This run uses the ASAP7 PDK with modified .lib files. The gates' delay, capacitance and power values were changed, so the results differ from those of the original ASAP7. The other PDK files (.lef, .gds, wire RC) are unchanged.

### src/rtl/imm_gen_pipe.sv
// Pipelined RISC-V immediate generator: decodes one instruction per cycle into a
// sign-extended immediate, format code, illegal flag and tag, behind a 2-entry skid buffer.
module imm_gen_pipe #(
    parameter int XLEN        = 32,
    parameter int TAG_WIDTH   = 32,
    parameter bit SUPPORT_CSR = 1'b1
) (
    input  logic                 clk,
    input  logic                 rst,
    input  logic                 Flush,
    input  logic                 InValid,
    output logic                 InReady,
    input  logic [31:0]          Instruction,
    input  logic [TAG_WIDTH-1:0] InTag,
    output logic                 OutValid,
    input  logic                 OutReady,
    output logic [XLEN-1:0]      ImmData,
    output logic [2:0]           ImmType,
    output logic                 Illegal,
    output logic [TAG_WIDTH-1:0] OutTag
);

    generate
        if (XLEN != 32 && XLEN != 64) begin : g_bad_xlen
            $error("imm_gen_pipe: XLEN must be 32 or 64");
        end
    endgenerate

    localparam logic [2:0] TYPE_NONE = 3'd0;
    localparam logic [2:0] TYPE_I    = 3'd1;
    localparam logic [2:0] TYPE_S    = 3'd2;
    localparam logic [2:0] TYPE_B    = 3'd3;
    localparam logic [2:0] TYPE_U    = 3'd4;
    localparam logic [2:0] TYPE_J    = 3'd5;
    localparam logic [2:0] TYPE_Z    = 3'd6;

    logic [6:0]      w_opcode;
    logic [31:0]     w_imm32;
    logic [XLEN-1:0] w_imm;
    logic [2:0]      w_type;
    logic            w_illegal;

    // Every format is built as a 32-bit signed value first, then widened once to XLEN.
    always_comb begin
        w_opcode  = Instruction[6:0];
        w_imm32   = '0;
        w_type    = TYPE_NONE;
        w_illegal = 1'b0;
        case (w_opcode)
            7'b0010011, 7'b0000011, 7'b1100111: begin
                w_type  = TYPE_I;
                w_imm32 = {{20{Instruction[31]}}, Instruction[31:20]};
            end
            7'b0011011: begin
                if (XLEN == 64) begin
                    w_type  = TYPE_I;
                    w_imm32 = {{20{Instruction[31]}}, Instruction[31:20]};
                end else begin
                    w_illegal = 1'b1;
                end
            end
            7'b0100011: begin
                w_type  = TYPE_S;
                w_imm32 = {{20{Instruction[31]}}, Instruction[31:25], Instruction[11:7]};
            end
            7'b1100011: begin
                w_type  = TYPE_B;
                w_imm32 = {{19{Instruction[31]}}, Instruction[31], Instruction[7],
                           Instruction[30:25], Instruction[11:8], 1'b0};
            end
            7'b0110111, 7'b0010111: begin
                w_type  = TYPE_U;
                w_imm32 = {Instruction[31:12], 12'b0};
            end
            7'b1101111: begin
                w_type  = TYPE_J;
                w_imm32 = {{11{Instruction[31]}}, Instruction[31], Instruction[19:12],
                           Instruction[20], Instruction[30:21], 1'b0};
            end
            7'b1110011: begin
                if (SUPPORT_CSR && Instruction[14]) begin
                    w_type  = TYPE_Z;
                    w_imm32 = {27'b0, Instruction[19:15]};
                end
            end
            7'b0110011, 7'b0001111: begin
                w_type = TYPE_NONE;
            end
            7'b0111011: begin
                w_illegal = (XLEN != 64);
            end
            default: begin
                w_illegal = 1'b1;
            end
        endcase
        w_imm = XLEN'($signed(w_imm32));
    end

    // Handshake: a word moves on a side only when that side's valid and ready are both
    // high at the clock edge; OutValid and the output fields hold while OutReady is low.
    logic                 r_out_valid;
    logic [XLEN-1:0]      r_out_imm;
    logic [2:0]           r_out_type;
    logic                 r_out_illegal;
    logic [TAG_WIDTH-1:0] r_out_tag;

    logic                 r_skid_valid;
    logic [XLEN-1:0]      r_skid_imm;
    logic [2:0]           r_skid_type;
    logic                 r_skid_illegal;
    logic [TAG_WIDTH-1:0] r_skid_tag;

    logic w_accept;
    logic w_out_free;

    // Occupancy 2 is exactly "skid holds a word", so InReady comes straight from a flop.
    assign InReady    = !r_skid_valid;
    assign w_accept   = InValid && InReady;
    assign w_out_free = !r_out_valid || OutReady;

    always_ff @(posedge clk) begin
        if (rst) begin
            r_out_valid    <= 1'b0;
            r_out_imm      <= '0;
            r_out_type     <= TYPE_NONE;
            r_out_illegal  <= 1'b0;
            r_out_tag      <= '0;
            r_skid_valid   <= 1'b0;
            r_skid_imm     <= '0;
            r_skid_type    <= TYPE_NONE;
            r_skid_illegal <= 1'b0;
            r_skid_tag     <= '0;
        end else if (Flush) begin
            r_out_valid  <= 1'b0;
            r_skid_valid <= 1'b0;
        end else if (w_out_free) begin
            if (r_skid_valid) begin
                r_out_valid   <= 1'b1;
                r_out_imm     <= r_skid_imm;
                r_out_type    <= r_skid_type;
                r_out_illegal <= r_skid_illegal;
                r_out_tag     <= r_skid_tag;
                r_skid_valid  <= 1'b0;
            end else if (w_accept) begin
                r_out_valid   <= 1'b1;
                r_out_imm     <= w_imm;
                r_out_type    <= w_type;
                r_out_illegal <= w_illegal;
                r_out_tag     <= InTag;
            end else begin
                r_out_valid <= 1'b0;
            end
        end else if (w_accept) begin
            r_skid_valid   <= 1'b1;
            r_skid_imm     <= w_imm;
            r_skid_type    <= w_type;
            r_skid_illegal <= w_illegal;
            r_skid_tag     <= InTag;
        end
    end

    assign OutValid = r_out_valid;
    assign ImmData  = r_out_imm;
    assign ImmType  = r_out_type;
    assign Illegal  = r_out_illegal;
    assign OutTag   = r_out_tag;

endmodule

### config.mk
export PLATFORM = asap7
export DESIGN_NAME = imm_gen_pipe
export DESIGN_NICKNAME = d
export VERILOG_FILES = /design/src/rtl/imm_gen_pipe.sv
export SDC_FILE = /design/constraint.sdc
export NUM_CORES = 1
export LEC_CHECK = 0
export ABC_AREA = 1
export BUFFER_PORTS_ARGS = -buffer_cell BUFx2_ASAP7_75t_R
export CORE_ASPECT_RATIO = 0.9
export CORE_MARGIN = 2.5
export CORE_UTILIZATION = 39
export CORNER = TC
export DETAILED_ROUTE_END_ITERATION = 8
export PLACE_DENSITY = 0.64
export REMOVE_ABC_BUFFERS = 1
export SKIP_LAST_GASP = 1
export SYNTH_ARGS = -nofsm -noshare
export SYNTH_HDL_FRONTEND = slang
export SYNTH_SLANG_ARGS = --single-unit
export TC_NLDM_LIB_FILES = /design/modified/asap7sc7p5t_AO_RVT_TT_nldm_211120.lib /design/modified/asap7sc7p5t_INVBUF_RVT_TT_nldm_220122.lib /design/modified/asap7sc7p5t_OA_RVT_TT_nldm_211120.lib /design/modified/asap7sc7p5t_SIMPLE_RVT_TT_nldm_211120.lib /design/modified/asap7sc7p5t_SEQ_RVT_TT_nldm_220123.lib
### constraint.sdc
# times in ps, capacitances in fF
create_clock -name clk -period 300 [get_ports clk]
set_input_delay 0 -clock clk [delete_from_list [all_inputs] [get_ports clk]]
set_output_delay 0 -clock clk [all_outputs]
set_load 0.5 [all_outputs]
### asap7_excerpts/config.mk
# From asap7/config.mk (excerpt)
# A value set with ?= is a default, which the design's own settings replace.
export DONT_USE_CELLS          = *x1p*_ASAP7* *xp*_ASAP7*
export DONT_USE_CELLS          += SDF* ICG*
export MIN_ROUTING_LAYER       ?= M2
export MIN_CLK_ROUTING_LAYER   ?= M4
export MAX_ROUTING_LAYER       ?= M7
### asap7_excerpts/tech.lef
# From asap7/lef/asap7_tech_1x_201209.lef (excerpt)
LAYER M2
  TYPE ROUTING ;
  DIRECTION HORIZONTAL ;
  WIDTH 0.018 ;
  PITCH 0.045 0.036 ;
END M2
LAYER M3
  TYPE ROUTING ;
  DIRECTION VERTICAL ;
  PITCH 0.036 ;
  WIDTH 0.018 ;
END M3
LAYER M4
  TYPE ROUTING ;
  DIRECTION HORIZONTAL ;
  PITCH 0.048 ;
  WIDTH 0.024 ;
END M4
LAYER M5
  TYPE ROUTING ;
  DIRECTION VERTICAL ;
  PITCH 0.048 ;
  WIDTH 0.024 ;
END M5
LAYER M6
  TYPE ROUTING ;
  DIRECTION HORIZONTAL ;
  PITCH 0.064 ;
  WIDTH 0.032 ;
END M6
LAYER M7
  TYPE ROUTING ;
  DIRECTION VERTICAL ;
  PITCH 0.064 ;
  WIDTH 0.032 ;
  TYPE ROUTING ;
  DIRECTION VERTICAL ;
END M7
# From asap7/lef/asap7sc7p5t_28_R_1x_220121a.lef (excerpt)
SITE asap7sc7p5t
  CLASS CORE ;
  SIZE 0.054 BY 0.270 ;
END asap7sc7p5t
### asap7_excerpts/setRC.tcl
# From asap7/setRC.tcl (excerpt)
# kohm/um and fF/um, for estimates until the routed wires are extracted.
set_layer_rc -layer M2 -resistance 4.62311E-02 -capacitance 1.84542E-01
set_layer_rc -layer M3 -resistance 3.63251E-02 -capacitance 1.53955E-01
set_layer_rc -layer M4 -resistance 2.03083E-02 -capacitance 1.89434E-01
set_layer_rc -layer M5 -resistance 1.93005E-02 -capacitance 1.71593E-01
set_layer_rc -layer M6 -resistance 1.18619E-02 -capacitance 1.76146E-01
set_layer_rc -layer M7 -resistance 1.25311E-02 -capacitance 1.47030E-01
set_wire_rc -signal -resistance 3.23151E-02 -capacitance 1.73323E-01
set_wire_rc -clock -resistance 5.13971E-02 -capacitance 1.44549E-01
### asap7_excerpts/modified/cells.lib
/* modified .lib (not the original values) */
/* Excerpt of the modified library that the flow read. It holds, for a selection of cell families,
   the type with the most total area after synthesis of run 1. It also covers part of the worst
   setup path after layout of run 1. Delay tables are given for some arcs of that path, cut to the
   rows and columns near its slews and loads. Where several tables fit an arc's edges, the slowest
   sets its delay; tables that set no delay on this path are left out. Further tables are examples,
   with their first few index points only. Units and nominal conditions, the same in each file, are
   given once. Other cells, attributes and tables are omitted. */
/* /design/modified/asap7sc7p5t_AO_RVT_TT_nldm_211120.lib (modified) */
library (asap7sc7p5t_AO_RVT_TT_nldm_211120) {
  delay_model : table_lookup;
  capacitive_load_unit (1,ff);
  leakage_power_unit : "1pW";
  time_unit : "1ps";
  voltage_unit : "1V";
  nom_voltage : 0.7;
  lu_table_template (delay_template_7x7_x1) {
    variable_1 : input_net_transition;
    variable_2 : total_output_net_capacitance;
  }
  power_lut_template (power_template_7x7_x1) {
    variable_1 : input_transition_time;
    variable_2 : total_output_net_capacitance;
  }
  cell (AOI211x1_ASAP7_75t_R) {
    area : 0.17496;
    pin (Y) {
      direction : output;
      function : "(!A1 * !B * !C) + (!A2 * !B * !C)";
      timing () {
        related_pin : "B";
        timing_sense : negative_unate;
        timing_type : combinational;
        when : "(!A1 * A2 * !C)";
        cell_rise (delay_template_7x7_x1) {
          index_1 ("5, 10, 20");
          index_2 ("0.72, 1.44");
          values ( \
            "7.12602, 9.45879", \
            "7.81286, 10.1608", \
            "9.1811, 11.5552" \
          );
        }
      }
    }
    pin (A1) {
      direction : input;
      capacitance : 0.911701;
    }
    pin (A2) {
      direction : input;
      capacitance : 1.00461;
    }
    pin (B) {
      direction : input;
      capacitance : 0.977546;
    }
    pin (C) {
      direction : input;
      capacitance : 1.07025;
    }
  }
  cell (AOI21x1_ASAP7_75t_R) {
    area : 0.11664;
    leakage_power () {
      value : 46.9748;
    }
    pin (Y) {
      direction : output;
      function : "(!A1 * !B) + (!A2 * !B)";
      internal_power () {
        related_pin : "B";
        when : "(!A1 * !A2)";
        rise_power (power_template_7x7_x1) {
          index_1 ("5, 10");
          index_2 ("0.36, 0.72, 1.44");
          values ( \
            "0.281559, 0.28594, 0.291286", \
            "0.275182, 0.280631, 0.285561" \
          );
        }
      }
    }
    pin (A1) {
      direction : input;
      capacitance : 1.2349;
    }
    pin (A2) {
      direction : input;
      capacitance : 1.06925;
    }
    pin (B) {
      direction : input;
      capacitance : 1.25915;
    }
  }
}
/* /design/modified/asap7sc7p5t_INVBUF_RVT_TT_nldm_220122.lib (modified) */
library (asap7sc7p5t_INVBUF_RVT_TT_nldm_211120) {
  lu_table_template (delay_template_7x7_x1) {
    variable_1 : input_net_transition;
    variable_2 : total_output_net_capacitance;
  }
  cell (BUFx2_ASAP7_75t_R) {
    area : 0.0729;
    leakage_power () {
      value : 72.3058;
    }
    pin (Y) {
      direction : output;
      function : "A";
      timing () {
        related_pin : "A";
        timing_sense : positive_unate;
        timing_type : combinational;
        cell_rise (delay_template_7x7_x1) {
          index_1 ("10, 20");
          index_2 ("1.44, 2.88");
          values ( \
            "13.8249, 16.223", \
            "16.2116, 18.6259" \
          );
        }
      }
    }
    pin (A) {
      direction : input;
      capacitance : 0.395366;
    }
  }
  cell (INVx1_ASAP7_75t_R) {
    area : 0.04374;
    leakage_power () {
      value : 35.2996;
    }
    pin (Y) {
      direction : output;
      function : "!A";
    }
    pin (A) {
      direction : input;
      capacitance : 0.539337;
    }
  }
  cell (INVx4_ASAP7_75t_R) {
    area : 0.08748;
    pin (Y) {
      direction : output;
      function : "!A";
      timing () {
        related_pin : "A";
        timing_sense : negative_unate;
        timing_type : combinational;
        cell_rise (delay_template_7x7_x1) {
          index_1 ("40, 80");
          index_2 ("23.04, 46.08, 92.16");
          values ( \
            "23.251, 36.476, 63.1098", \
            "31.3537, 45.1287, 71.7576" \
          );
        }
      }
    }
    pin (A) {
      direction : input;
      capacitance : 2.03271;
    }
  }
}
/* /design/modified/asap7sc7p5t_OA_RVT_TT_nldm_211120.lib (modified) */
library (asap7sc7p5t_OA_RVT_TT_nldm_211120) {
  lu_table_template (delay_template_7x7_x1) {
    variable_1 : input_net_transition;
    variable_2 : total_output_net_capacitance;
  }
  power_lut_template (power_template_7x7_x1) {
    variable_1 : input_transition_time;
    variable_2 : total_output_net_capacitance;
  }
  cell (OA21x2_ASAP7_75t_R) {
    area : 0.10206;
    leakage_power () {
      value : 67.5724;
    }
    pin (Y) {
      direction : output;
      function : "(A1 * B) + (A2 * B)";
      timing () {
        related_pin : "A1";
        timing_sense : positive_unate;
        timing_type : combinational;
        cell_fall (delay_template_7x7_x1) {
          index_1 ("5, 10");
          index_2 ("1.44, 2.88");
          values ( \
            "18.6101, 21.3296", \
            "19.5911, 22.303" \
          );
        }
      }
      internal_power () {
        related_pin : "B";
        when : "(!A1 * A2)";
        rise_power (power_template_7x7_x1) {
          index_1 ("5, 10");
          index_2 ("1.44, 2.88, 5.76");
          values ( \
            "0.188795, 0.197919, 0.207175", \
            "0.18477, 0.193619, 0.203112" \
          );
        }
      }
    }
    pin (A1) {
      direction : input;
      capacitance : 0.604606;
    }
    pin (A2) {
      direction : input;
      capacitance : 0.637531;
    }
    pin (B) {
      direction : input;
      capacitance : 0.624193;
    }
  }
}
/* /design/modified/asap7sc7p5t_SIMPLE_RVT_TT_nldm_211120.lib (modified) */
library (asap7sc7p5t_SIMPLE_RVT_TT_nldm_211120) {
  lu_table_template (delay_template_7x7_x1) {
    variable_1 : input_net_transition;
    variable_2 : total_output_net_capacitance;
  }
  cell (AND3x1_ASAP7_75t_R) {
    area : 0.08748;
    leakage_power () {
      value : 63.4788;
    }
    pin (Y) {
      direction : output;
      function : "(A * B * C)";
      timing () {
        related_pin : "A";
        timing_sense : positive_unate;
        timing_type : combinational;
        cell_rise (delay_template_7x7_x1) {
          index_1 ("5, 10");
          index_2 ("0.72, 1.44, 2.88");
          values ( \
            "21.6842, 25.4287, 31.8327", \
            "22.967, 26.7584, 33.0888" \
          );
        }
      }
    }
    pin (A) {
      direction : input;
      capacitance : 0.654628;
    }
    pin (B) {
      direction : input;
      capacitance : 0.613847;
    }
    pin (C) {
      direction : input;
      capacitance : 0.613042;
    }
  }
  cell (NAND2x1_ASAP7_75t_R) {
    area : 0.08748;
    leakage_power () {
      value : 70.2513;
    }
    pin (Y) {
      direction : output;
      function : "(!A) + (!B)";
      timing () {
        related_pin : "A";
        timing_sense : negative_unate;
        timing_type : combinational;
        cell_rise (delay_template_7x7_x1) {
          index_1 ("5, 10");
          index_2 ("0.72, 1.44, 2.88");
          values ( \
            "6.84889, 8.80526, 12.621", \
            "7.98105, 10.0016, 13.8047" \
          );
        }
      }
    }
    pin (A) {
      direction : input;
      capacitance : 0.821852;
    }
    pin (B) {
      direction : input;
      capacitance : 0.821975;
    }
  }
  cell (NOR2x1_ASAP7_75t_R) {
    area : 0.08748;
    leakage_power () {
      value : 41.852;
    }
    pin (Y) {
      direction : output;
      function : "(!A * !B)";
    }
    pin (A) {
      direction : input;
      capacitance : 0.761034;
    }
    pin (B) {
      direction : input;
      capacitance : 0.773057;
    }
  }
  cell (NOR2x2_ASAP7_75t_R) {
    area : 0.1458;
    pin (Y) {
      direction : output;
      function : "(!A * !B)";
      timing () {
        related_pin : "B";
        timing_sense : negative_unate;
        timing_type : combinational;
        cell_fall (delay_template_7x7_x1) {
          index_1 ("5, 10, 20");
          index_2 ("11.52, 23.04");
          values ( \
            "15.5211, 27.5368", \
            "16.628, 28.657", \
            "18.8404, 30.8515" \
          );
        }
      }
    }
    pin (A) {
      direction : input;
      capacitance : 1.4674;
    }
    pin (B) {
      direction : input;
      capacitance : 1.55863;
    }
  }
  cell (OR3x1_ASAP7_75t_R) {
    area : 0.08748;
    leakage_power () {
      value : 72.1141;
    }
    pin (Y) {
      direction : output;
      function : "(A) + (B) + (C)";
      timing () {
        related_pin : "A";
        timing_sense : positive_unate;
        timing_type : combinational;
        cell_rise (delay_template_7x7_x1) {
          index_1 ("5, 10, 20");
          index_2 ("0.72, 1.44");
          values ( \
            "10.7768, 13.2556", \
            "12.1341, 14.6083", \
            "14.4629, 16.943" \
          );
        }
      }
    }
    pin (A) {
      direction : input;
      capacitance : 0.561934;
    }
    pin (B) {
      direction : input;
      capacitance : 0.525409;
    }
    pin (C) {
      direction : input;
      capacitance : 0.525681;
    }
  }
}
/* /design/modified/asap7sc7p5t_SEQ_RVT_TT_nldm_220123.lib (modified) */
library (asap7sc7p5t_SEQ_RVT_TT_nldm_220123) {
  lu_table_template (delay_template_7x7) {
    variable_1 : input_net_transition;
    variable_2 : total_output_net_capacitance;
  }
  power_lut_template (passive_power_template_7x1) {
    variable_1 : input_transition_time;
  }
  cell (DFFHQNx1_ASAP7_75t_R) {
    area : 0.2916;
    leakage_power () {
      value : 105.679;
    }
    pin (QN) {
      direction : output;
      function : "IQN";
    }
    pin (CLK) {
      direction : input;
      capacitance : 0.507968;
      internal_power () {
        when : "(!D * !QN)";
        fall_power (passive_power_template_7x1) {
          index_1 ("5, 10, 20");
          values ( \
            "0.700081, 0.695894, 0.688697" \
          );
        }
      }
    }
    pin (D) {
      direction : input;
      capacitance : 0.59794;
    }
    ff (IQN,IQNN) {
      clocked_on : "CLK";
      next_state : "!D";
    }
  }
  cell (DFFHQNx3_ASAP7_75t_R) {
    area : 0.32076;
    pin (QN) {
      direction : output;
      function : "IQN";
      timing () {
        related_pin : "CLK";
        timing_sense : non_unate;
        timing_type : rising_edge;
        cell_rise (delay_template_7x7) {
          index_1 ("5, 10, 20, 40");
          index_2 ("2.88, 5.76, 11.52");
          values ( \
            "51.6969, 57.6486, 67.0504", \
            "53.1205, 59.0661, 68.4674", \
            "55.6963, 61.6543, 71.0547", \
            "60.0525, 66.0054, 75.4058" \
          );
        }
      }
    }
    pin (CLK) {
      direction : input;
      capacitance : 0.50853;
    }
    pin (D) {
      direction : input;
      capacitance : 0.597788;
    }
    ff (IQN,IQNN) {
      clocked_on : "CLK";
      next_state : "!D";
    }
  }
}
(results with the modified .lib)
== Word-level counts from Yosys, hierarchy flattened ==
Cells that the tools add are included.

* Register bits: 138
* Latch bits: 0
* RAM bits: 0
* Memory bits (read-only): 0
* Input port bits: 69
* Output and inout port bits: 70
* Memories: 0

* Add/subtract/negate cells: 0
* Multiply operators: 0
* Divide/modulo/power cells: 0
* $lt $le $gt $ge: 0
* Eq/ne operators: 11
* Shifts and indexed selects: 0
* Muxes and demuxes: 15
* Bitwise gates (word level): 2
* Reduce and logical (&&, ||, !) cells: 12

{| class="wikitable"
|+ Operators with widths
! cell !! count
|-
| case mux 32 bit (6 select lines) || 1
|-
| 2-to-1 mux 32 bit || 4
|-
| equality test 7 bit (second input constant) || 4
|-
| equality test 7 x 6 -> 1 bit (second input constant) || 3
|-
| case mux 3 bit (6 select lines) || 1
|-
| equality test 7 x 5 -> 1 bit (second input constant) || 2
|-
| OR reduction 11 bit || 1
|-
| 2-to-1 mux 3 bit || 3
|-
| equality test 7 x 2 -> 1 bit (second input constant) || 1
|-
| equality test 7 x 4 -> 1 bit (second input constant) || 1
|-
| AND reduction 3 bit || 2
|-
| OR reduction 3 bit || 2
|-
| 2-to-1 mux 1 bit || 5
|-
| 2-to-1 mux 5 bit || 1
|-
| OR reduction 2 bit || 2
|-
| logical NOT 1 bit || 2
|-
| NOT 1 bit || 2
|-
| nonzero test 2 bit || 1
|-
| logical AND 1 bit || 1
|-
| logical OR 1 bit || 1
|}

== Logic depth before layout (Yosys ltp) ==
Gate-level depths: netlist of run 1.

* Word-level depth: 5
* Depth in mapped cells: 11
* Gate-level depth less buffers: 10

== Worst setup path after synthesis of run 1 ==
Ideal clock, no wire load.

* Path kind: register -> register
* From: register r_skid_valid
* To: register r_out_tag[20], in the netlist OutTag[20]
* Library setup time: 16.3 ps
* Arrival: 143.3 ps
* Path slack: 140.4 ps
* Cell stages (with the launch flop): 10
* Path buffers: 2
* Period minus slack after synthesis: 159.6 ps
* Path through: DFFHQNx1 BUFx3 INVx3 OA21x2 INVx1 NOR2x2 INVx4 BUFx4f AOI211x1 AOI211x1

* Word-level cells in the longest chain between the ends: 4
* Elaborated cells between the ends (all ways): 5

{| class="wikitable"
|+ Ends and longest elaborated chain
! item !! RTL line !! RTL
|-
| start, declared || 107 || <nowiki>logic r_skid_valid;</nowiki>
|-
| start signal, assigned || 128 || <nowiki>r_skid_valid <= 1'b0;</nowiki>
|-
| start signal, assigned || 135 || <nowiki>r_skid_valid <= 1'b0;</nowiki>
|-
| start signal, assigned || 143 || <nowiki>r_skid_valid <= 1'b0;</nowiki>
|-
| logical NOT 1 bit || 117 || <nowiki>assign InReady = !r_skid_valid;</nowiki>
|-
| logical AND 1 bit || 118 || <nowiki>assign w_accept = InValid && InReady;</nowiki>
|-
| nonzero test 2 bit (no source line) || - ||
|-
| AND reduction 3 bit (no source line) || - ||
|-
| end signal, assigned || 142 || <nowiki>r_out_tag <= r_skid_tag;</nowiki>
|-
| end signal, assigned || 149 || <nowiki>r_out_tag <= InTag;</nowiki>
|-
| end, declared || 105 || <nowiki>logic [TAG_WIDTH-1:0] r_out_tag;</nowiki>
|}

Several ways; a longest one is shown, not always the timed one.
A chain may end at the register's enable or synchronous reset.

== Final worst setup path of run 1 ==
* From: register r_skid_valid
* To: register r_out_tag[2], in the netlist OutTag[2]

Same word-level chain as after synthesis.

== Use of the excerpt's cells after synthesis of run 1 ==
{| class="wikitable"
|+ Instances and area
! cell type !! count !! total area (um^2)
|-
| DFFHQNx1 || 138 || 40.241
|-
| AOI21x1 || 181 || 21.112
|-
| AOI211x1 || 64 || 11.197
|-
| OA21x2 || 109 || 11.125
|-
| INVx1 || 217 || 9.492
|-
| NOR2x1 || 99 || 8.661
|-
| NAND2x1 || 28 || 2.449
|-
| BUFx2 || 32 || 2.333
|-
| NOR2x2 || 3 || 0.437
|-
| AND3x1 || 3 || 0.262
|-
| INVx4 || 1 || 0.087
|-
| OR3x1 || 1 || 0.087
|-
| other types (14) || 67 || 8.748
|-
| total || 943 || 116.232
|}

== Worst setup path after layout of run 1, arc by arc ==
With extracted wires. A load is pins plus wire; the timer also models wire resistance, so a delay can differ from the table's value at that load.

* Path kind: register -> register
* Clock arrival at the launching flip-flop: 52.9 ps

{| class="wikitable"
|+ Arcs
! cell type !! arc !! edge in and out !! input wire delay (ps) !! input slew (ps) !! fanout !! load (fF) !! arc delay (ps)
|-
| DFFHQNx3 || CLK to QN || rise to rise || 0.0 || 11.0 || 4 || 3.50 || 54.6
|-
| INVx3 || A to Y || rise to fall || 0.3 || 24.5 || 2 || 1.14 || 4.8
|-
| OA21x2 || A1 to Y || fall to fall || 0.1 || 4.9 || 2 || 1.52 || 18.7
|-
| INVx1 || A to Y || fall to rise || 0.1 || 9.1 || 1 || 1.59 || 6.9
|-
| NOR2x2 || B to Y || rise to fall || 0.1 || 9.8 || 22 || 18.23 || 20.2
|-
| INVx4 || A to Y || fall to rise || 1.3 || 49.4 || 64 || 72.50 || 38.1
|-
| AOI211x1 || B to Y || rise to fall || 31.4 || 141.0 || 1 || 0.91 || 17.3
|-
| BUFx2 || A to Y || fall to fall || 0.1 || 23.5 || 1 || 1.05 || 17.6
|-
| AOI211x1 || B to Y || fall to rise || 0.1 || 6.2 || 1 || 0.60 || 6.9
|-
| BUFx2 || A to Y || rise to rise || 0.1 || 17.0 || 1 || 0.85 || 14.5
|}

* Arrival: 286.1 ps
* Data required time: 345.4 ps
* Path slack: 59.3 ps

(results with the modified .lib)
==> qor.yml, run 1 <==
status:
  status: "finished clean"
power:
  internal-power_mw: 1.14
  vdd.ir_drop.worst_mv: 3.70
  p_comb_share_pct: 15.9
  seqPwrFrac_pct: 47.2
  p_total_mw: 1.52
  p_leak_nw: 69.4
  power_density_nw_per_um2: 9830
  p_sw_mw: 0.381
  p_clk_share_pct: 37.0
  switching_share_pct: 25.0
synth:
  synth_seq_cells: 138
  ys_warn_count: 1
  synthCells: 943
  synth.avg_cell_area_um2: 0.123
  netlist_area_um2: 116
  synth.distinct_cells: 26
  yosysSeqAreaShare_pct: 34.6
clock_network:
  cts_buffer_depth: 2
  post_cts_resized: 0
  clk_latency_ps: 56
  htree_levels: 4
  cts_made_buffers: 17
  clock-sinks: 138
  path_clk_slew_ps: 13
  cts_root_buffer: "BUFx4"
  cts_tree: "done"
final_layout:
  n_antenna_cell: 0
  nNetsFinal: 1442
  final_core_util_pct: 53.6
  final_cell_area_um2: 155
  num-fill-cells: 1473
  drive_gt1_share_pct: 45.5
  area_growth_pct: 33.2
floorplan:
  die_height_um: 21.4
  start_util_pct: 40.2
  fp.dieW_um: 23.2
  io_pins: 139
  row_count: 59
  core_um2: 289
  dieArea_um2: 496
sta:
  setup_tns_ps: 0
  worst_pin_slew_ps: 161
  slew_violations: 0
  finalHoldViolCount: 0
  grt_setup_unrepaired: "no"
  setup_viol: 0
  fin_skew_ps: 5.35
  timing.hold.ws_ps: 1.62
  slew_headroom_pct: 49.8
  post-route-period-util_pct: 80.2
  finalCriticalPeriod_ps: 241
  fmax_mhz: 4150
worst_setup_path:
  max_stage_delay_ps: 55
  path_class: "flop to flop"
  r2r_slack_ps: 59
  rr_worst_depth: 9
  r2r_start: "r_skid_valid$_SDFFE_PP0P_"
  critPathCaptureType: "flop"
  path_cells: "INVx3 > OA21x2 > INVx1 > NOR2x2 > INVx4 > AOI211x1 > BUFx2 > AOI211x1 > BUFx2"
  critical_path.startpoint_type: "flop"
  critical-path-slowest-cell: "DFFHQNx3"
  crit_fanout: 64
  rr_endpoint: "OutTag[2]$_SDFFE_PP0P_"
  required_ps: 345
  cp.arrival_ps: 286
detailed_routing:
  postRouteWirelength_mm: 2.82
  firstDrtPassIters: 4
  drc: 0
  ant_nets: 0
  drt-wirelength-per-cell_um: 1.87
  vias_per_cell: 6.16
  drtIter0Drc: 153
  vias: 9261
grt:
  grt_pass1_vias: 8588
  grt_usage_pct: 6.73
  grt-ovfl-total: 0
  grt_pass1_wl_mm: 4.34
  grt_max_degree: 65
run:
  max_cap_violations: 0
placement:
  io_buffers: 138
  postPlaceCellArea_um2: 126
  place_hpwl_mm: 1.80
  place_congestion: 0.519
min_path:
  hp-start: "Instruction[25]"
  hold_end: "ImmData[5]$_SDFFE_PP0P_"
  hold_path_class: "input pin to flop"
  worstHoldPathCells: 8
[how the worst max path moves through the flow]
stage	endpoint	slack (ps)	start	cells after the start
2_1_floorplan	r_skid_imm[11]$_SDFFE_PP0P_	-462	r_skid_valid$_SDFFE_PP0P_	4
3_3_place_gp	OutTag[9]$_SDFFE_PP0P_	89	r_skid_valid$_SDFFE_PP0P_	7
3_5_place_dp	OutTag[24]$_SDFFE_PP0P_	88	r_skid_valid$_SDFFE_PP0P_	7
4_1_cts	OutTag[1]$_SDFFE_PP0P_	69	r_skid_valid$_SDFFE_PP0P_	9
5_1_grt	OutTag[1]$_SDFFE_PP0P_	55	r_skid_valid$_SDFFE_PP0P_	9
6_report	OutTag[2]$_SDFFE_PP0P_	59	r_skid_valid$_SDFFE_PP0P_	9
[kinds of logic (layout without fill, tap and decap cells)]
group / Yosys count / count (layout) / synth area share (%)
compound gates: 365 / 365 / 39.0
buf+inv: 285 / 727 / 13.2
simple gates: 155 / 155 / 13.1
flops: 138 / 138 / 34.6
[synth_stat cells (all sizes together)]
cell,n,area (µm²)
AO31,6,1.40
OA21,109,11.1
INV,221,9.77
DFFHQN,138,40.2
AOI22,1,0.146
NOR3,13,2.08
NAND3,7,1.12
AOI21,181,21.1
NAND2,29,2.60
OAI21,2,0.233
AOI211,64,11.2
AND3,3,0.262
NOR2,102,9.10
OR3,1,0.0875
AO21,2,0.175
BUF,64,5.58
[registers in the layout (all words and copies together), names as in the netlist]
name / count
r_skid_tag: 32
OutValid: 1
r_skid_type: 3
ImmData: 32
ImmType: 3
r_skid_imm: 32
r_skid_illegal: 1
Illegal: 1
r_skid_valid: 1
OutTag: 32
[metal layers]
| metal | share of wire [%] | GRT usage, % | up-vias | wire (µm) |
|---|---|---|---|---|
| M7 | 0 | 0 | - | 0 |
| M5 | 5.9 | 3.00 | 2 | 165 |
| M4 | 7.2 | 2.51 | 123 | 204 |
| M6 | 0 | 0 | 0 | 0 |
| M3 | 48 | 13.0 | 348 | 1350 |
| M2 | 39 | 14.4 | 4914 | 1090 |
| M1 | - | - | 3874 | - |
[stage by stage]
stage          setup slack [ps]  instances
2_1_floorplan              -462        879
3_3_place_gp               89.2       1151
3_5_place_dp               88.4       1151
4_1_cts                    69.4       1422
5_1_grt                    55.3       1503
6_report                   59.3       1503
[worst max-delay path, delay by kind of cell (launching register included)]
kind                   cells  cell delay, ps
AOI/OAI and AO/OA          3              43
DFF                        1              55
buffers and inverters      5              82
and+or+nand+nor            1              20
[final cells by class]
cell class / count / area [µm²] / area share (%)
flip-flops and latches: 138 / 40.3 / 26.0
multi-input cells: 520 / 60.6 / 39.2
inverters: 221 / 9.77 / 6.31
well taps: 118 / 3.44 / 2.22
clock inverters: 14 / 2.22 / 1.43
clock buffers: 17 / 3.37 / 2.18
repair buffers: 475 / 35.1 / 22.7
[layout by cell type, fill, tap and decap left out, types with 4 or more instances in the layout]
cell | Yosys | final
AOI211x1 | 64 | 64
INVx4 | 1 | 5
DFFHQNx1 | 138 | 137
BUFx6f | 5 | 4
BUFx10 | 0 | 16
OA21x2 | 109 | 109
BUFx3 | 21 | 13
BUFx2 | 32 | 458
NOR2x1 | 99 | 99
AOI21x1 | 181 | 181
AO31x2 | 6 | 6
NAND3x1 | 7 | 7
NAND2x1 | 28 | 28
INVx1 | 217 | 217
INVx8 | 0 | 4
NOR3x1 | 13 | 13
[power by group through the flow]
stage	clock [mW]	combinational, mW	sequential [mW]
final	0.563	0.241	0.718
after global routing	0.584	0.256	0.718
after CTS	0.568	0.227	0.718
after detailed placement	0	0.174	0.735
after global placement	0	0.174	0.735
after floorplan	0	0.101	0.734
[what timing repair did]
| item | 4_1_cts | 5_1_grt |
|---|---|---|
| hold buffers | 240 | 81 |
| setup buffers | 0 | 0 |
| hold endpoints to repair | 136 | 62 |
Power figures use the tool's default switching activity.
==> inputs of run 2 (changes only) <==
Settings changed: PLACE_DENSITY 0.64 to 0.66.
Clock period 300 ps to 220 ps, I/O delays scaled along.
(results with the modified .lib)
==> run 2 against run 1 <==
Clock power grew 32%. Register-to-register slack got worse by 47 ps. Utilization fell by 0.11 points. Fmax grew 16%. Critical endpoint is now OutTag[16]$_SDFFE_PP0P_. Die area stayed put. Largest cell class unchanged. Wire length up 0.50%. Global-route usage rose by 0.12 points. Largest power group unchanged.
==> qor.yml, run 2 (synthesis results as in run 1) <==
worst_setup_path:
  cp.buffers_inverters: 3  # -2
  critical_path.startpoint_type: "flop"
  path_class: "flop to flop"
  r2r_start: "r_skid_valid$_SDFFE_PP0P_"
  cp.arrival_ps: 251  # -35 ps
  critical_path.startpoint: "r_skid_valid$_SDFFE_PP0P_"
  rr_worst_depth: 6  # -3
  critical_path.top_delay_family: "flip-flops"
  crit_fanout: 63  # -1.6%
  r2r_slack_ps: 12  # -47 ps
  rr_endpoint: "OutTag[16]$_SDFFE_PP0P_"
  max_stage_delay_ps: 60  # +5 ps
  cp.depth: 6  # -3
  crit_end: "OutTag[16]$_SDFFE_PP0P_"
  critPathCaptureType: "flop"
  critical-path-slowest-cell: "DFFHQNx3"
  required_ps: 264  # -82 ps
  path_cells: "BUFx6f > NOR2x1 > AOI211x1 > BUFx2 > AOI211x1 > BUFx2"
floorplan:
  core_um2: 289  # unchanged
  fp.dieW_um: 23.2  # unchanged
  io_pins: 139  # unchanged
  die_height_um: 21.4  # unchanged
  start_util_pct: 40.2  # unchanged
  row_count: 59  # unchanged
  dieArea_um2: 496  # unchanged
grt:
  grt_max_degree: 64  # -1.5%
  grt_pass1_wl_mm: 4.41  # +1.6%
  grt-ovfl-total: 0  # unchanged
  grt_pass1_vias: 8590  # +0.023%
  grt_usage_pct: 6.85  # +0.12 points
detailed_routing:
  vias_per_cell: 6.16  # about the same
  drc: 0  # unchanged
  postRouteWirelength_mm: 2.83  # +0.50%
  drtIter0Drc: 127  # -17%
  drt-wirelength-per-cell_um: 1.89  # +1.0%
  firstDrtPassIters: 4  # unchanged
  vias: 9212  # -0.53%
  ant_nets: 0  # unchanged
clock_network:
  htree_levels: 4  # unchanged
  post_cts_resized: 0  # unchanged
  cts_tree: "done"
  clock-sinks: 138  # unchanged
  cts_root_buffer: "BUFx4"
  cts_buffer_depth: 2  # unchanged
  clk_latency_ps: 55  # about the same
  cts_made_buffers: 17  # unchanged
  path_clk_slew_ps: 12  # about the same
placement:
  dpl.cell_count: 1161  # +0.87%
  place_congestion: 0.523  # +0.91%
  place_hpwl_mm: 1.85  # +3.3%
  postPlaceCellArea_um2: 127  # +1.2%
  io_buffers: 138  # unchanged
  pre_cts_slack_ps: 37.7  # -50.6 ps
sta:
  setup_ws_ps: 12.2  # -47.1 ps
  finalHoldViolCount: 0  # unchanged
  slew_headroom_pct: 42.9  # -6.9 points
  worst_pin_slew_ps: 183  # +22.1 ps
  grt_setup_unrepaired: "no"
  fin_skew_ps: 4.43  # -0.919 ps
  finalCriticalPeriod_ps: 208  # -32.9 ps
  setup_viol: 0  # unchanged
  slew_violations: 0  # unchanged
  fmax_mhz: 4810  # +16%
  post-route-period-util_pct: 94.5  # +14 points
  timing.hold.ws_ps: 0.991  # -0.626 ps
min_path:
  hold_path_class: "input pin to flop"
  worstHoldPathCells: 8  # unchanged
final_layout:
  num-fill-cells: 1502  # +2.0%
  drive_gt1_share_pct: 45.0  # -0.46 points
  layout_common_cells: "BUFx2 (439), INVx1 (219), AOI21x1 (181), DFFHQNx1 (137), OA21x2 (109)"
  n_antenna_cell: 0  # unchanged
  area_growth_pct: 32.9
  layout.cells.non_filler: 1495  # -0.53%
  nNetsFinal: 1433  # -0.62%
  final_cell_area_um2: 155  # -0.20%
  final_common_cell: "BUFx2"
power:
  switching_share_pct: 24.5  # -0.53 points
  p_leak_nw: 69.9  # +0.76%
  internal-power_mw: 1.55  # +36%
  vdd.ir_drop.worst_mv: 5.69  # +54%
  power_density_nw_per_um2: 13300  # +35%
  p_sw_mw: 0.502  # +32%
  seqPwrFrac_pct: 47.7  # +0.5 points
  p_comb_share_pct: 16.1  # +0.2 points
  p_clk_share_pct: 36.2  # -0.8 points
  p_total_mw: 2.05  # +35%
run:
  max_cap_violations: 0  # unchanged
status:
  status: "finished clean"
[run 2: metrics by stage]
step                      utilization, %  setup TNS, ps
final                               53.5              0
after floorplan                        -         -58813
after CTS                           51.9              0
after detailed placement            44.0              0
after global routing                53.5              0
after global placement              44.0              0
[run 2: tightest hold or removal path, cell delays in order]
cell	delay, ps
BUFx2	11
BUFx2	13
INVx1	8
NAND3x1	6
NAND2x1	6
NOR3x1	10
NOR2x1	6
NOR2x1	5
[run 2: timing repair]
action,in CTS,in global routing
hold buffers,241,61
setup buffers,0,0
endpoints found under the hold margin,136,54
[run 2: worst min-delay path by stage]
stage	end	start	slack [ps]
2_1_floorplan	OutTag[0]$_SDFFE_PP0P_	rst	-5
3_3_place_gp	r_skid_imm[3]$_SDFFE_PP0P_	Instruction[23]	15
3_5_place_dp	r_skid_imm[3]$_SDFFE_PP0P_	Instruction[23]	15
4_1_cts	r_skid_imm[9]$_SDFFE_PP0P_	Instruction[29]	-31
5_1_grt	r_skid_illegal$_SDFFE_PP0P_	Instruction[4]	-0.8
6_report	r_skid_illegal$_SDFFE_PP0P_	Instruction[4]	1
[run 2: cell type report]
type	count	area (µm²)	area share, %
multi-input combinational	520	60.6	39.2
sequential	138	40.3	26.1
timing repair buffer	466	35.2	22.8
inverter	221	9.77	6.32
tap	118	3.44	2.23
clock buffer	17	3.37	2.18
clock inverter	15	1.84	1.19
[run 2: metal layers]
| metal | global-route usage [%] | wire, µm | up-vias |
|---|---|---|---|
| M1 | - | - | 3857 |
| M2 | 14.3 | 1070 | 4855 |
| M3 | 13.7 | 1380 | 375 |
| M4 | 2.19 | 196 | 125 |
| M5 | 3.13 | 178 | 0 |
| M6 | 0 | 0 | 0 |
| M7 | 0 | 0 | - |
[run 2: power by group through the flow]
| stage | registers (mW) | clock network [mW] | logic [mW] |
|---|---|---|---|
| after detailed placement | 1.00 | 0 | 0.243 |
| after global routing | 0.980 | 0.777 | 0.350 |
| after floorplan | 1.00 | 0 | 0.138 |
| final | 0.980 | 0.742 | 0.331 |
| after global placement | 1.00 | 0 | 0.242 |
| after CTS | 0.980 | 0.754 | 0.316 |
==> inputs of run 3 (changes only) <==
Settings changed: BUFFER_PORTS_ARGS -buffer_cell BUFx2_ASAP7_75t_R to -buffer_cell BUFx4_ASAP7_75t_R, PLACE_DENSITY 0.66 to 0.64.
Clock period 220 ps to 215 ps, I/O delays scaled along.
(results with the modified .lib)
==> run 3 against run 2 <==
Combinational power grew 9.4%. Register-to-register slack lost 4 ps. Worst setup slack lost 3.8 ps. Sequential cell count is the same. Critical path depth grew 4. Cell area grew 2.0%. Global-route usage shrank 0.11 points. Largest cell class unchanged. Utilization grew 1.1 points. Fmax grew 0.59%. First-iteration DRC count grew 7.1%. Sequential power is essentially flat. Critical endpoint is now OutTag[9]$_SDFFE_PP0P_.
==> qor.yml, run 3 (synthesis results as in run 1) <==
worst_setup_path:
  crit_fanout: 16  # -75%
  required_ps: 260  # -4 ps
  r2r_slack_ps: 8  # -4 ps
  cp.buffers_inverters: 6  # +3
  critical-path-slowest-cell: "DFFHQNx3"
  path_class: "flop to flop"
  path_cells: "INVx3 > OA21x2 > INVx1 > NOR2x2 > INVx4 > BUFx12f > AOI211x1 > BUFx2 > AOI211x1 > BUFx2"
  critical_path.startpoint_type: "flop"
  cp.arrival_ps: 251  # about the same
  max_stage_delay_ps: 55  # -5 ps
  critPathCaptureType: "flop"
  critical_path.top_delay_family: "buffers and inverters"
detailed_routing:
  vias: 8897  # -3.4%
  postRouteWirelength_mm: 2.74  # -3.3%
  drc: 0  # unchanged
  drtIter0Drc: 136  # +7.1%
  wl_m4_um: 171  # -13%
  vias_per_cell: 6.12  # -0.70%
  firstDrtPassIters: 4  # unchanged
  ant_nets: 0  # unchanged
  wl_m3_mm: 1.35  # -2.6%
  drt-m2-wl_mm: 1.08  # +1.0%
  drt-wirelength-per-cell_um: 1.88  # -0.60%
grt:
  grt_usage_pct: 6.73  # -0.11 points
  grt_pass1_vias: 8656  # +0.77%
  grt-ovfl-total: 0  # unchanged
  grt_pass1_wl_mm: 4.36  # -1.0%
  grt_max_degree: 64  # unchanged
final_layout:
  regArea_um2: 40.3  # unchanged
  final_common_cell: "BUFx2"
  num-fill-cells: 1523  # +1.4%
  drive_gt1_share_pct: 43.5  # -1.5 points
  multi_input_area_um2: 60.6  # unchanged
  final_core_util_pct: 54.6  # +1.1 points
  final_cell_area_um2: 158  # +2.0%
  area_growth_pct: 35.6
  layout_common_cells: "BUFx2 (252), INVx1 (217), AOI21x1 (181), BUFx4 (139), DFFHQNx1 (137)"
  n_antenna_cell: 0  # unchanged
  nNetsFinal: 1392  # -2.9%
clock_network:
  cts_root_buffer: "BUFx4"
  path_clk_slew_ps: 14  # +2 ps
  clock-sinks: 138  # unchanged
  clk_latency_ps: 54  # about the same
  htree_levels: 4  # unchanged
  cts_buffer_depth: 2  # unchanged
  cts_made_buffers: 17  # unchanged
  cts_tree: "done"
floorplan:
  start_util_pct: 40.2  # unchanged
  core_um2: 289  # unchanged
  dieArea_um2: 496  # unchanged
  row_count: 59  # unchanged
  io_pins: 139  # unchanged
  die_height_um: 21.4  # unchanged
  fp.dieW_um: 23.2  # unchanged
placement:
  place_hpwl_mm: 1.92  # +3.3%
  io_buffers: 138  # unchanged
  place_congestion: 0.522  # -0.15%
  postPlaceCellArea_um2: 132  # +3.4%
sta:
  timing.hold.ws_ps: 1.83  # +0.835 ps
  setup_viol: 0  # unchanged
  slew_violations: 0  # unchanged
  worst_pin_slew_ps: 158  # -25.1 ps
  fmax_mhz: 4840  # +0.59%
  grt_setup_unrepaired: "yes"
  slew_headroom_pct: 50.8  # +7.9 points
  fin_skew_ps: 3.91  # -0.520 ps
  finalHoldViolCount: 0  # unchanged
  post-route-period-util_pct: 96.1  # +1.6 points
  finalCriticalPeriod_ps: 207  # -1.21 ps
power:
  p_total_mw: 2.20  # +7.1%
  power_density_nw_per_um2: 13900  # +4.9%
  vdd.ir_drop.worst_mv: 5.56  # -2.3%
  p_leak_nw: 73.9  # +5.6%
status:
  status: "finished clean"
run:
  max_cap_violations: 0  # unchanged
min_path:
  hold_path_class: "input pin to flop"
run 3: worst paths after layout:
check                                                from                      end  cells past startpoint
worst min-delay path                             InTag[3]   OutTag[3]$_SDFFE_PP0P_                      6
worst max register to register  r_skid_valid$_SDFFE_PP0P_   OutTag[9]$_SDFFE_PP0P_                     10
worst min register to register    OutTag[18]$_SDFFE_PP0P_  OutTag[18]$_SDFFE_PP0P_                      1
worst max-delay path            r_skid_valid$_SDFFE_PP0P_   OutTag[9]$_SDFFE_PP0P_                     10
run 3: power by group:
group | internal [mW] | total, mW | switching (mW) | leakage [nW]
clock network | 0.439 | 0.835 | 0.396 | 4.62
registers | 0.984 | 1.00 | 0.0161 | 14.1
logic | 0.214 | 0.362 | 0.149 | 55.1
total | 1.64 | 2.20 | 0.560 | 73.9
run 3: routing by layer:
layer / vias up / GRT usage (%) / part of all wire [%]
M1: 3775 / - / -
M2: 4716 / 14.5 / 40
M3: 284 / 13.8 / 49
M4: 122 / 2.09 / 6.3
M5: 0 / 2.34 / 4.9
M6: 0 / 0 / 0
M7: - / 0 / 0
run 3: through the flow:
step	setup WS (ps)	std cells	setup TNS, ps
4_1_cts	6.10	1437	0
3_3_place_gp	30.5	1164	0
2_1_floorplan	-547	879	-59508
5_1_grt	-0.866	1454	-0.866
6_report	8.41	1454	0
3_5_place_dp	27.4	1164	0
run 3: final cells by class:
type / instances / area share (%)
Sequential cell: 138 / 25.5
Timing Repair Buffer: 425 / 23.2
Multi-Input combinational cell: 520 / 38.5
Tap cell: 118 / 2.18
Clock inverter: 15 / 2.26
Clock buffer: 17 / 2.14
Inverter: 221 / 6.20
run 3: timing repair:
item	CTS	global route
endpoints found under the hold margin	136	27
hold buffers	241	11
resized for setup	0	4
setup endpoints to repair	0	16
setup buffers	0	6
run 3: worst register-to-register path, delay by kind of cell (launching register included):
kind	cells	stage delay [ps]
AOI/OAI and AO/OA	3	37
and+or+nand+nor	1	11
DFF	1	55
buffers and inverters	6	96
